`config.mk`:
```
export PLATFORM = asap7
export DESIGN_NAME = hazard_scoreboard_unit
export DESIGN_NICKNAME = d
export VERILOG_FILES = /design/src/rtl/hazard_scoreboard_unit.sv
export SDC_FILE = /design/constraint.sdc
export NUM_CORES = 1
export LEC_CHECK = 0
export BUFFER_PORTS_ARGS = -buffer_cell BUFx2_ASAP7_75t_R
export CAP_MARGIN = 20
export CORE_MARGIN = 1.5
export CORE_UTILIZATION = 42
export CORNER = TC
export DETAILED_ROUTE_END_ITERATION = 10
export PLACE_DENSITY = 0.72
export SLEW_MARGIN = 10
export SYNTH_ARGS = -nofsm -noshare
export SYNTH_HDL_FRONTEND = slang
export SYNTH_SLANG_ARGS = --single-unit
```
`constraint.sdc`:
```
# times in ps, capacitances in fF
create_clock -name clk -period 350 [get_ports clk]
set_input_delay 70 -clock clk [delete_from_list [all_inputs] [get_ports clk]]
set_output_delay 70 -clock clk [all_outputs]
set_load 2 [all_outputs]
```
`src/rtl/hazard_scoreboard_unit.sv`:
```
// -----------------------------------------------------------------------------
// hazard_scoreboard_unit
//
// Purpose:
//   Countdown-scoreboard hazard unit placed between the ID stage and the
//   IF/ID and ID/EX pipeline registers. Every architectural register has a
//   small counter giving the remaining cycles until its in-flight writer's
//   result becomes forwardable. The condition flags have one more counter of
//   the same kind. The ID instruction is held (PC and IF/ID frozen, a bubble
//   sent into ID/EX) while any operand or flag it reads is still counting
//   down. A taken branch resolved in EX squashes both IF/ID and ID/EX and
//   overrides any stall.
//   A watchdog raises a sticky error when one continuous stall reaches
//   MAX_STALL cycles.
//
// Optional feature (macro HAZARD_PERF_EN):
//   When defined, a 16-bit saturating output stall_cycles counts the cycles
//   spent stalling. When undefined, the port and counter are absent.
//
// Ports:
//   clk             pipeline clock, rising edge
//   rst_n           asynchronous active-low reset
//   id_valid        ID stage holds a real instruction
//   id_rs1_en/rs1   first source register read enable / index
//   id_rs2_en/rs2   second source register read enable / index
//   id_rd_we/rd     destination register write enable / index
//   id_is_load      ID instruction is a memory load
//   id_sets_flags   ID instruction writes the condition flags
//   id_uses_flags   ID instruction is a flag-reading conditional branch
//   ex_branch_taken branch resolved taken in EX this cycle
//   pc_write        PC update enable
//   if_write        IF/ID register load enable
//   idex_flush      insert a bubble into ID/EX
//   ifid_flush      squash the IF/ID contents
//   stall_err       sticky watchdog error
//   stall_cycles    stall cycle counter (HAZARD_PERF_EN only)
// -----------------------------------------------------------------------------
module hazard_scoreboard_unit #(
   parameter int NUM_REGS  = 8,
   parameter int REG_AW    = 3,
   parameter int LOAD_LAT  = 1,
   parameter int FLAG_LAT  = 1,
   parameter int MAX_STALL = 15
) (
   input  logic              clk,
   input  logic              rst_n,
   input  logic              id_valid,
   input  logic              id_rs1_en,
   input  logic [REG_AW-1:0] id_rs1,
   input  logic              id_rs2_en,
   input  logic [REG_AW-1:0] id_rs2,
   input  logic              id_rd_we,
   input  logic [REG_AW-1:0] id_rd,
   input  logic              id_is_load,
   input  logic              id_sets_flags,
   input  logic              id_uses_flags,
   input  logic              ex_branch_taken,
   output logic              pc_write,
   output logic              if_write,
   output logic              idex_flush,
   output logic              ifid_flush,
   output logic              stall_err
`ifdef HAZARD_PERF_EN
   ,
   output logic [15:0]       stall_cycles
`endif
);

   // Stall length counter is at least 4 bits and wide enough for MAX_STALL.
   localparam int SLW = ($clog2(MAX_STALL + 1) > 4) ? $clog2(MAX_STALL + 1) : 4;

   localparam logic [2:0]     LOAD_V = 3'(LOAD_LAT);
   localparam logic [2:0]     FLAG_V = 3'(FLAG_LAT);
   localparam logic [SLW-1:0] MAX_V  = SLW'(MAX_STALL);

   typedef enum logic {RUN, STALL} state_t;

   logic [2:0]     cnt [NUM_REGS];
   logic [2:0]     flag_cnt;
   state_t         state;
   logic [SLW-1:0] stall_len;
   logic [SLW-1:0] stall_len_nxt;

   logic rs1_busy;
   logic rs2_busy;
   logic hz;
   logic stall_now;
   logic issue;

   // ---------------------------------------------------------------------------
   // Hazard detection. Only the counters as they stand before this edge are
   // consulted, so an instruction reading and writing the same register sees
   // the previous writer, never itself.
   // ---------------------------------------------------------------------------
   always_comb begin
      // NOTE: every variable written here gets a default first, so no path
      // leaves it unassigned and no latch is inferred.
      rs1_busy = 1'b0;
      rs2_busy = 1'b0;
      for (int r = 0; r < NUM_REGS; r++) begin
         if (id_rs1 == REG_AW'(r) && cnt[r] != 3'd0) rs1_busy = 1'b1;
         if (id_rs2 == REG_AW'(r) && cnt[r] != 3'd0) rs2_busy = 1'b1;
      end
      hz = id_valid & ((id_rs1_en & rs1_busy) |
                       (id_rs2_en & rs2_busy) |
                       (id_uses_flags & (flag_cnt != 3'd0)));
      stall_now = hz & ~ex_branch_taken;
      issue     = id_valid & ~hz & ~ex_branch_taken;
   end

   // Pipeline controls; a taken branch overrides a stall.
   always_comb begin
      pc_write   = 1'b1;
      if_write   = 1'b1;
      idex_flush = 1'b0;
      ifid_flush = 1'b0;
      if (ex_branch_taken) begin
         idex_flush = 1'b1;
         ifid_flush = 1'b1;
      end else if (hz) begin
         pc_write   = 1'b0;
         if_write   = 1'b0;
         idex_flush = 1'b1;
      end
   end

   // ---------------------------------------------------------------------------
   // Register and flag scoreboard. A newly issued writer replaces whatever the
   // counter held: a load restarts the countdown, while an ALU writer clears
   // it because its result forwards straight from EX.
   // ---------------------------------------------------------------------------
   always_ff @(posedge clk or negedge rst_n) begin
      if (!rst_n) begin
         // NOTE: the counter array is architectural state that must start
         // clear, so it is reset element by element rather than left to power-up.
         for (int r = 0; r < NUM_REGS; r++) cnt[r] <= 3'd0;
         flag_cnt <= 3'd0;
      end else begin
         for (int r = 0; r < NUM_REGS; r++) begin
            if (issue && id_rd_we && id_rd == REG_AW'(r)) begin
               cnt[r] <= id_is_load ? LOAD_V : 3'd0;
            end else if (cnt[r] != 3'd0) begin
               // NOTE: sequential state uses non-blocking assignment so all
               // registers update together from pre-edge values.
               cnt[r] <= cnt[r] - 3'd1;
            end
         end
         if (issue && id_sets_flags) begin
            flag_cnt <= id_is_load ? LOAD_V : FLAG_V;
         end else if (flag_cnt != 3'd0) begin
            flag_cnt <= flag_cnt - 3'd1;
         end
      end
   end

   // ---------------------------------------------------------------------------
   // Stall tracking FSM and watchdog. stall_len counts the cycles of the
   // current stall; the error is raised on the edge where it reaches the limit.
   // ---------------------------------------------------------------------------
   always_comb begin
      stall_len_nxt = '0;
      if (stall_now) begin
         if (state == RUN)           stall_len_nxt = SLW'(1);
         else if (stall_len == '1)   stall_len_nxt = stall_len;
         else                        stall_len_nxt = stall_len + SLW'(1);
      end
   end

   always_ff @(posedge clk or negedge rst_n) begin
      if (!rst_n) begin
         state     <= RUN;
         stall_len <= '0;
         stall_err <= 1'b0;
      end else begin
         case (state)
            RUN:     if (stall_now)  state <= STALL;
            STALL:   if (!stall_now) state <= RUN;
            default: state <= RUN;
         endcase
         stall_len <= stall_len_nxt;
         if (stall_len_nxt >= MAX_V) stall_err <= 1'b1;
      end
   end

`ifdef HAZARD_PERF_EN
   always_ff @(posedge clk or negedge rst_n) begin
      if (!rst_n) begin
         stall_cycles <= 16'd0;
      end else if (stall_now && stall_cycles != 16'hFFFF) begin
         stall_cycles <= stall_cycles + 16'd1;
      end
   end
`endif

endmodule

```
`asap7_excerpts/config.mk`:
```
# Excerpt of asap7/config.mk
# A value set with ?= is a default, which the design's own settings replace.
export DONT_USE_CELLS          = *x1p*_ASAP7* *xp*_ASAP7*
export DONT_USE_CELLS          += SDF* ICG*
export IO_PLACER_H             ?= M4
export IO_PLACER_V             ?= M5
export MIN_ROUTING_LAYER       ?= M2
export MIN_CLK_ROUTING_LAYER   ?= M4
export MAX_ROUTING_LAYER       ?= M7
```
`asap7_excerpts/tech.lef`:
```
# Excerpt of asap7/lef/asap7_tech_1x_201209.lef
LAYER M1
  TYPE ROUTING ;
  DIRECTION VERTICAL ;
  PITCH 0.036 ;
  WIDTH 0.018 ;
END M1
LAYER M2
  TYPE ROUTING ;
  DIRECTION HORIZONTAL ;
  WIDTH 0.018 ;
  PITCH 0.045 0.036 ;
END M2
LAYER M3
  TYPE ROUTING ;
  DIRECTION VERTICAL ;
  PITCH 0.036 ;
  WIDTH 0.018 ;
END M3
LAYER M4
  TYPE ROUTING ;
  DIRECTION HORIZONTAL ;
  PITCH 0.048 ;
  WIDTH 0.024 ;
END M4
LAYER M5
  TYPE ROUTING ;
  DIRECTION VERTICAL ;
  PITCH 0.048 ;
  WIDTH 0.024 ;
END M5
LAYER M6
  TYPE ROUTING ;
  DIRECTION HORIZONTAL ;
  PITCH 0.064 ;
  WIDTH 0.032 ;
END M6
LAYER M7
  TYPE ROUTING ;
  DIRECTION VERTICAL ;
  PITCH 0.064 ;
  WIDTH 0.032 ;
  TYPE ROUTING ;
  DIRECTION VERTICAL ;
END M7
# Excerpt of asap7/lef/asap7sc7p5t_28_R_1x_220121a.lef
SITE asap7sc7p5t
  CLASS CORE ;
  SIZE 0.054 BY 0.270 ;
END asap7sc7p5t
```
`asap7_excerpts/setRC.tcl`:
```
# Excerpt of asap7/setRC.tcl
# kohm/um and fF/um, for estimates until the routed wires are extracted.
set_layer_rc -layer M2 -resistance 4.62311E-02 -capacitance 1.84542E-01
set_layer_rc -layer M3 -resistance 3.63251E-02 -capacitance 1.53955E-01
set_layer_rc -layer M4 -resistance 2.03083E-02 -capacitance 1.89434E-01
set_layer_rc -layer M5 -resistance 1.93005E-02 -capacitance 1.71593E-01
set_layer_rc -layer M6 -resistance 1.18619E-02 -capacitance 1.76146E-01
set_layer_rc -layer M7 -resistance 1.25311E-02 -capacitance 1.47030E-01
set_wire_rc -signal -resistance 3.23151E-02 -capacitance 1.73323E-01
set_wire_rc -clock -resistance 5.13971E-02 -capacitance 1.44549E-01
```
`asap7_excerpts/cells.lib`:
```
/* Excerpt of the cell library that the flow read, with its values unchanged. Cells: for some kinds
   of gate, the type with the most total area after synthesis of run 1. It also covers part of the
   worst setup path after synthesis of run 1. Some of that path's arcs have their delay table, in
   full. Units and nominal conditions, the same in each file, are given once. Other cells,
   attributes and tables are omitted. */
/* asap7/lib/NLDM/asap7sc7p5t_INVBUF_RVT_TT_nldm_220122.lib.gz */
library (asap7sc7p5t_INVBUF_RVT_TT_nldm_211120) {
  delay_model : table_lookup;
  capacitive_load_unit (1,ff);
  leakage_power_unit : "1pW";
  time_unit : "1ps";
  voltage_unit : "1V";
  nom_temperature : 25;
  nom_voltage : 0.7;
  operating_conditions (PVT_0P7V_25C) {
    process : 1;
    temperature : 25;
    voltage : 0.7;
  }
  lu_table_template (delay_template_7x7_x1) {
    variable_1 : input_net_transition;
    variable_2 : total_output_net_capacitance;
  }
  cell (INVx1_ASAP7_75t_R) {
    area : 0.04374;
    leakage_power () {
      value : 51.1588;
    }
    pin (Y) {
      direction : output;
      function : "!A";
      timing () {
        related_pin : "A";
        timing_sense : negative_unate;
        timing_type : combinational;
        cell_rise (delay_template_7x7_x1) {
          index_1 ("5, 10, 20, 40, 80, 160, 320");
          index_2 ("0.72, 1.44, 2.88, 5.76, 11.52, 23.04, 46.08");
          values ( \
            "6.90715, 9.84125, 15.5755, 26.9756, 49.6911, 95.0852, 185.841", \
            "8.69936, 11.6159, 17.3129, 28.738, 51.4415, 96.774, 187.526", \
            "11.5932, 15.2686, 21.1646, 32.4575, 55.0418, 100.506, 191.151", \
            "15.6899, 20.6986, 28.2361, 39.9619, 62.513, 107.798, 198.791", \
            "21.0838, 28.1233, 38.7407, 54.3196, 77.9532, 123.03, 213.516", \
            "28.5652, 38.3047, 53.061, 74.7708, 106.1, 154.007, 243.749", \
            "38.8422, 52.0426, 72.259, 102.852, 146.785, 210.057, 305.864" \
          );
        }
      }
    }
    pin (A) {
      direction : input;
      capacitance : 0.619928;
    }
  }
}
/* asap7/lib/NLDM/asap7sc7p5t_SEQ_RVT_TT_nldm_220123.lib */
library (asap7sc7p5t_SEQ_RVT_TT_nldm_220123) {
  cell (DFFASRHQNx1_ASAP7_75t_R) {
    area : 0.37908;
    leakage_power () {
      value : 288.555;
    }
    pin (QN) {
      direction : output;
      function : "IQN";
    }
    pin (CLK) {
      direction : input;
      capacitance : 0.462899;
    }
    pin (D) {
      direction : input;
      capacitance : 0.561679;
    }
    pin (RESETN) {
      direction : input;
      capacitance : 0.73979;
    }
    pin (SETN) {
      direction : input;
      capacitance : 1.07945;
    }
    ff (IQN,IQNN) {
      clear : "!SETN";
      clocked_on : "CLK";
      next_state : "!D";
      preset : "!RESETN";
    }
  }
}
/* asap7/lib/NLDM/asap7sc7p5t_SIMPLE_RVT_TT_nldm_211120.lib.gz */
library (asap7sc7p5t_SIMPLE_RVT_TT_nldm_211120) {
  lu_table_template (delay_template_7x7_x1) {
    variable_1 : input_net_transition;
    variable_2 : total_output_net_capacitance;
  }
  cell (AND3x1_ASAP7_75t_R) {
    area : 0.08748;
    leakage_power () {
      value : 100.76;
    }
    pin (Y) {
      direction : output;
      function : "(A * B * C)";
      timing () {
        related_pin : "C";
        timing_sense : positive_unate;
        timing_type : combinational;
        cell_fall (delay_template_7x7_x1) {
          index_1 ("5, 10, 20, 40, 80, 160, 320");
          index_2 ("0.72, 1.44, 2.88, 5.76, 11.52, 23.04, 46.08");
          values ( \
            "15.2217, 17.9227, 22.8361, 32.3047, 51.0386, 88.4037, 163.031", \
            "17.0598, 19.7513, 24.6789, 34.1354, 52.8242, 90.1979, 164.866", \
            "20.4921, 23.1757, 28.1149, 37.596, 56.3429, 93.7186, 168.351", \
            "25.9776, 28.7748, 33.8401, 43.3522, 62.1222, 99.5001, 174.129", \
            "33.5416, 36.483, 41.5734, 51.1135, 69.9449, 107.366, 182.001", \
            "43.6568, 46.8735, 52.1871, 61.8455, 80.6515, 118.115, 192.813", \
            "57.1916, 60.8755, 66.6782, 76.5294, 95.3139, 132.64, 207.373" \
          );
        }
      }
    }
    pin (A) {
      direction : input;
      capacitance : 0.589755;
    }
    pin (B) {
      direction : input;
      capacitance : 0.553015;
    }
    pin (C) {
      direction : input;
      capacitance : 0.55229;
    }
  }
}
```
# == Cells and area after synthesis of run 1, for the excerpt's cell types ==
# synth_cells_by_type
cell,n,area_um2
DFFASRHQNx1,33,12.510
AND3x1,23,2.012
INVx1,36,1.575
other types (27),126,13.370
all cells,218,29.466

# == Slew, load and delay along the worst setup path after synthesis of run 1 ==
# No wires, ideal clock.
# synth_path_start
kind,flip-flop to output port
launch_clk_at_ps,0.0
# synth_path_arcs
cell,pins,edge_in_out,input_slew_ps,fanout,load_cap_fF,cell_delay_ps
DFFASRHQNx1,CLK to QN,rise to rise,0.0,5,4.26,70.0
NAND3x1,A to Y,rise to fall,50.8,3,2.51,22.8
AND3x1,C to Y,fall to fall,29.4,1,0.47,22.1
OR5x1,C to Y,fall to fall,7.3,2,1.53,48.5
AO21x2,A1 to Y,fall to fall,22.2,5,3.05,33.5
OA21x2,A2 to Y,fall to fall,17.0,3,1.65,27.8
INVx1,A to Y,fall to rise,12.1,2,2.53,16.7
BUFx2,A to Y,rise to rise,25.0,1,2.00,24.9
# synth_capture
t_arrival_ps,266.4
t_required_ps,280.0
slack_ps,13.6

==> impl_metrics.json, run 1 <==
{
  "track_usage_pct": 5.71,
  "crit_type": "flip-flop to output port",
  "seq_area_frac_synth_pct": 42.5,
  "drive_above_1_share_pct": 28.4,
  "die_y_um": 11.4,
  "avgRoutedWirePerCell_um": 1.61,
  "ys_ff_latch": 33,
  "hpwl_um": 441,
  "cts_tree": "built",
  "grt_max_degree": 34,
  "port-buffer-count": 23,
  "syn_area_um2": 29.5,
  "finalHoldViolations": 0,
  "start_util_pct": 43.7,
  "crit_path_end_kind": "output port",
  "drc": 0,
  "cts_buffers": 5,
  "placed_cell_area_um2": 34.9,
  "period_share_pct": 107,
  "p_sw_share_pct": 39.8,
  "setup_viol_count_final": 3,
  "leakagePower_uw": 0.0275,
  "yosys-top-cells-area": "DFFASRHQNx1 (42%), AND3x1 (6.8%), INVx1 (5.3%)",
  "report.final.slew_viol_count": 0,
  "areaGrowthSynthToFinish_pct": 24.3,
  "intPower_uw": 147,
  "synth.distinct_cells": 30,
  "p_switching_uw": 97.2,
  "ctsRootBufferMaster": "BUFx2",
  "cp_max_fo": 5,
  "clkTransAtPathRegs_ps": 33,
  "ys_warn_count": 1,
  "slew_headroom_pct": 53.5,
  "instances_no_fill": 359,
  "routed_via_density": 6.19,
  "firstDrtPassIters": 2,
  "seqPwrFrac_pct": 34.7,
  "synth_top_area_cell": "DFFASRHQNx1",
  "ir_drop_mv": 2.09,
  "grt_pass1_wl_um": 935,
  "start_kind": "flip-flop",
  "cts_max_level": 2,
  "worstPathRequired_ps": 280,
  "gp_congestion": 0.509,
  "cts_buffer_depth": 2,
  "clock_sinks": 33,
  "row_count": 30,
  "layout_min_cycle_time_ps": 375,
  "synth_top_cell_area_share_pct": 42.5,
  "design_area_um2": 36.6,
  "antenna_cells": 0,
  "crit_arrival_ps": 305,
  "status": "finished with violations",
  "power_uw": 244,
  "violations": "negative setup slack",
  "die_w_um": 11.4,
  "ant_nets": 0,
  "cts_hold_buf": 0,
  "totalWireLength_um": 578,
  "vias": 2223,
  "first_global_vias": 2053,
  "core_um2": 67.4,
  "boundaryPins": 24,
  "place_inst": 340,
  "syn_area_per_cell_um2": 0.135,
  "synth_cells": 218,
  "setup_ws_ps": -25.3,
  "clock.fmax_mhz": 2660,
  "clk_latency_ps": 52,
  "pwr-share-comb_pct": 37.8,
  "overflow": 0,
  "fin_nets": 317,
  "die-area_um2": 129,
  "rsz0062_at_grt": "true",
  "skew_ps": 4.75,
  "drt_iter0_markers": 58,
  "hp-class": "primary input to async pin",
  "dp_slack_ps": 3.51,
  "max_slew.worst_pin.slew_ps": 149,
  "tns_ps": -72.1,
  "max_cap_violations": 0,
  "power.share.clock_pct": 27.5,
  "power-per-cell-area_nw_per_um2": 6660
}
==> power groups by stage <==
| stage | combinational (uW) | clock, uW | sequential, uW |
|---|---|---|---|
| 5_1_grt | 96.6 | 70.6 | 85.4 |
| 3_5_place_dp | 86.2 | 0 | 88.0 |
| 2_1_floorplan | 65.4 | 0 | 87.8 |
| 6_report | 92.2 | 67.1 | 84.7 |
| 3_3_place_gp | 85.4 | 0 | 87.8 |
| 4_1_cts | 92.3 | 67.4 | 84.8 |
==> sequential cells by signal, summed over array words and instances, names as in the netlist <==
signal / count
stall_err: 1
flag_cnt: 3
state: 1
stall_len: 4
cnt: 24
==> worst max-delay path: stages (launching register included) <==
cell and delay, ps:
DFFASRHQNx1 77, AND4x1 36, AO21x1 18, AOI221x1 23, AO21x2 39, OA21x2 30, INVx2 10, BUFx3 18
==> metal layers <==
layer,wire (um),GRT usage [%],vias to the layer above
M1,-,-,876
M2,224,12.8,1219
M3,289,11.6,112
M4,49,1.84,16
M5,15,1.51,0
M6,0,0,0
M7,0,0,-
==> layout make-up <==
cell class / instances / area [um^2]
Clock inverter: 1 / 0.0729
Timing Repair Buffer: 49 / 3.99
Tie cell: 33 / 1.44
Multi-Input combinational cell: 140 / 14.7
Clock buffer: 7 / 0.612
Inverter: 36 / 1.59
Tap cell: 60 / 1.75
Sequential cell: 33 / 12.5
Fill cell: 385 / 30.7
==> path summary, 6_finish.rpt <==
path	cells after the start	slack (ps)	endpoint	start
min in group clk	2	50	cnt[6]	id_is_load
max in group asynchronous	1	278	cnt[0]	rst_n
worst min register to register	1	63	cnt[11]	cnt[11]
worst max register to register	6	49	cnt[0]	cnt[6]
worst min-delay path	1	37	stall_len[2]	rst_n
worst max-delay path	7	-25	if_write	cnt[6]
==> timing repair <==
item,4_1_cts,5_1_grt
pin swaps,6,2
endpoints found under the setup margin,3,3
setup buffers,10,1
resized for setup,5,0
==> synthesized netlist by cell type <==
master / count
NAND2x1: 11
BUFx6f: 2
OA211x2: 2
OR3x1: 9
NOR2x1: 15
AND3x1: 23
BUFx2: 5
OR5x1: 3
AO32x1: 1
OAI22x1: 1
INVx1: 36
AND4x1: 12
NOR3x1: 2
NAND3x2: 1
AO22x1: 1
AO21x1: 13
DFFASRHQNx1: 33
OA21x2: 13
BUFx3: 1
OR4x1: 2
OR2x2: 2
NAND3x1: 4
TIEHIx1: 1
AOI21x1: 4
OAI21x1: 3
AOI211x1: 4
AO21x2: 1
AOI22x1: 2
AND2x2: 8
AOI221x1: 3
==> cells by family after synthesis <==
| family | Yosys count | synth area share (%) |
|---|---|---|
| compound gates | 48 | 19.0 |
| buf+inv | 44 | 7.87 |
| flops | 33 | 42.5 |
| other cells | 1 | 0.148 |
| simple gates | 92 | 30.5 |
==> cell usage in the layout, fill, tap and decap left out, types with 2 or more instances in the layout <==
cell type	synthesis	layout
INVx1	36	35
AO21x1	13	13
DFFASRHQNx1	33	33
BUFx2	5	26
NOR3x1	2	2
AOI21x1	4	4
BUFx3	1	29
OR3x1	9	9
TIEHIx1	1	33
OA211x2	2	2
OAI21x1	3	3
AOI221x1	3	3
OA21x2	13	13
AOI211x1	4	4
NOR2x1	15	15
NAND2x1	11	11
AND3x1	23	23
AOI22x1	2	2
OR4x1	2	2
OR2x2	2	2
AND4x1	12	12
AND2x2	8	7
OR5x1	3	3
NAND3x1	4	4
==> through the flow <==
step	util, %	hold WS [ps]
final	54.4	37.0
after global routing	54.4	37.9
after CTS	54.2	40.9
after detailed placement	51.8	65.0
after global placement	51.8	62.7
after floorplan	-	48.8
No activity file was read; power rests on OpenSTA's default activity.
==> run 2: changes to the inputs <==
BUFFER_PORTS_ARGS = default   (was -buffer_cell BUFx2_ASAP7_75t_R)
DONT_BUFFER_PORTS = 1   (was default)
PLACE_DENSITY = 0.69   (was 0.72)
==> run 2 against run 1 <==
- critical endpoint unchanged
- combinational power increased by 3.4%
- routed wire length decreased by 0.17%
- the flow still finishes with violations (negative setup slack)
- critical path type unchanged
- total power decreased by 0.90%
- first-iteration DRC count decreased by 57%
- clock-buffer cell count decreased by 1
- highest routed layer unchanged
- sequential share of layout area increased by 0.61 points
- largest cell class unchanged
- cell count decreased by 3.6%
- largest power group unchanged
- worst hold slack got worse by 16 ps
- setup slack improved by 15 ps
- core utilization decreased by 0.95 points
- non-clock buffer count decreased by 11
- sequential cell count unchanged
==> impl_metrics.json, run 2 (synthesis gave the netlist of run 1 again) <==
{
  "status": "finished with violations",
  "violations": "negative setup slack",
  "clock_sinks": 33,
  "die_w_um": 11.4,
  "hpwl_um": 416,
  "skew_ps": 4.50,
  "totalWireLength_um": 577,
  "drive_above_1_share_pct": 26.2,
  "setup_viol_count_final": 7,
  "final_common_cell": "BUFx3",
  "clkTransAtPathRegs_ps": 29,
  "crit_type": "flip-flop to output port",
  "crit_cells": 6,
  "finalHoldViolations": 0,
  "avgRoutedWirePerCell_um": 1.67,
  "worstPathRequired_ps": 280,
  "slew_headroom_pct": 54.4,
  "row_count": 30,
  "port-buffer-count": 0,
  "tns_ps": -29.9,
  "fillerInstances": 371,
  "ant_nets": 0,
  "multi_input_area_um2": 14.7,
  "power-per-cell-area_nw_per_um2": 6720,
  "routed_via_density": 6.38,
  "drc": 0,
  "gp_congestion": 0.538,
  "reg2regPathDepth": 9,
  "setup_ws_ps": -10.0,
  "layout_common_cells": "BUFx3 (36), INVx1 (35), DFFASRHQNx1 (33), TIEHIx1 (33), AND3x1 (23)",
  "cts_buffers": 5,
  "clk_latency_ps": 51,
  "grt_pass1_wl_um": 923,
  "die_y_um": 11.4,
  "ctsRootBufferMaster": "BUFx2",
  "core_um2": 67.4,
  "fin_nets": 306,
  "cts_max_level": 2,
  "cts_tree": "built",
  "cpPeakStageDelay_ps": 68,
  "ir_drop_mv": 1.69,
  "holdPathStages": 1,
  "period_share_pct": 103,
  "instances_no_fill": 346,
  "crit_arrival_ps": 290,
  "utilization_pct": 53.4,
  "areaGrowthSynthToFinish_pct": 22.1,
  "grt_max_degree": 34,
  "max_slew.worst_pin.slew_ps": 146,
  "cp_max_fo": 5,
  "crit_path_end_kind": "output port",
  "track_usage_pct": 5.67,
  "first_global_vias": 2073,
  "boundaryPins": 24,
  "drt_iter0_markers": 25,
  "critical_path.top_delay_family": "simple AND/OR/NAND/NOR gates",
  "leakagePower_uw": 0.0278,
  "clock.fmax_mhz": 2780,
  "report.final.slew_viol_count": 0,
  "cts_buffer_depth": 2,
  "crit_chain": "NAND3x1 -> AND3x1 -> OR5x1 -> AO21x2 -> OA21x2 -> INVx3",
  "cp_num_buf_inv": 1,
  "layout_min_cycle_time_ps": 360,
  "overflow": 0,
  "hp-class": "primary input to flip-flop",
  "power_uw": 242,
  "rsz0062_at_grt": "true",
  "start_kind": "flip-flop",
  "regMostFlops": "cnt",
  "reg_top3": "cnt (24), stall_len (4), flag_cnt (3)",
  "antenna_cells": 0,
  "die-area_um2": 129,
  "max_cap_violations": 0,
  "start_util_pct": 43.7,
  "cp_slowest_cell": "DFFASRHQNx1",
  "vias": 2206,
  "dp_slack_ps": 24.0,
  "place_inst": 315,
  "largest_reg_flops": 24,
  "seqCellArea_um2": 12.5,
  "firstDrtPassIters": 4
}
-- run 2: where the power goes --
| part | switching [uW] | internal (uW) |
|---|---|---|
| clock network | 35.1 | 26.6 |
| registers | 8.19 | 76.7 |
| logic | 48.7 | 46.6 |
-- run 2: final cells by class --
type                    instances  share of cell area [%]
inverters                      36                    4.46
multi-input cells             140                    41.0
flip-flops and latches         33                    34.8
clock buffers                   6                    1.58
tie cells                      33                    4.01
repair buffers                 38                    9.36
well taps                      60                    4.86
-- run 2: metrics by stage --
stage	hold slack [ps]	cell area, um^2
after global placement	49.8	33.0
after detailed placement	49.8	33.0
final	21.1	36.0
after floorplan	48.8	30.9
after CTS	18.5	35.5
after global routing	16.4	36.0
-- run 2: metal layers --
layer  wire length [um]  part of all wire (%)  up-vias  global-route usage (%)
M1                    -                     -      852                       -
M2                  213                    37     1214                    11.6
M3                  278                    48      116                    11.6
M4                   58                    10       24                    2.32
M5                   27                   4.7        0                    2.17
M6                    0                     0        0                       0
M7                    0                     0        -                       0
-- run 2: worst paths after layout --
check	startpoint	to	slack [ps]
max in group asynchronous	rst_n	cnt[4]	275
min	id_is_load	cnt[6]	21
min in group asynchronous	rst_n	flag_cnt[2]	39
max	cnt[4]	if_write	-10
max reg2reg	cnt[0]	cnt[9]	-4
min reg2reg	flag_cnt[2]	flag_cnt[2]	68
-- run 2: repair_timing --
action,CTS,global route
gates resized for setup,4,3
endpoints found under the setup margin,3,3
hold buffers,1,0
endpoints found under the hold margin,33,0
setup buffers,20,4
cloned,0,0
pin swaps,7,9
-- run 2: worst register-to-register path: cells and delay by family (launching register included) --
| family | cells | stage delay, ps |
|---|---|---|
| AOI/OAI and AO/OA | 4 | 110 |
| DFF | 1 | 75 |
| and+or+nand+nor | 2 | 86 |
| buffers and inverters | 3 | 66 |
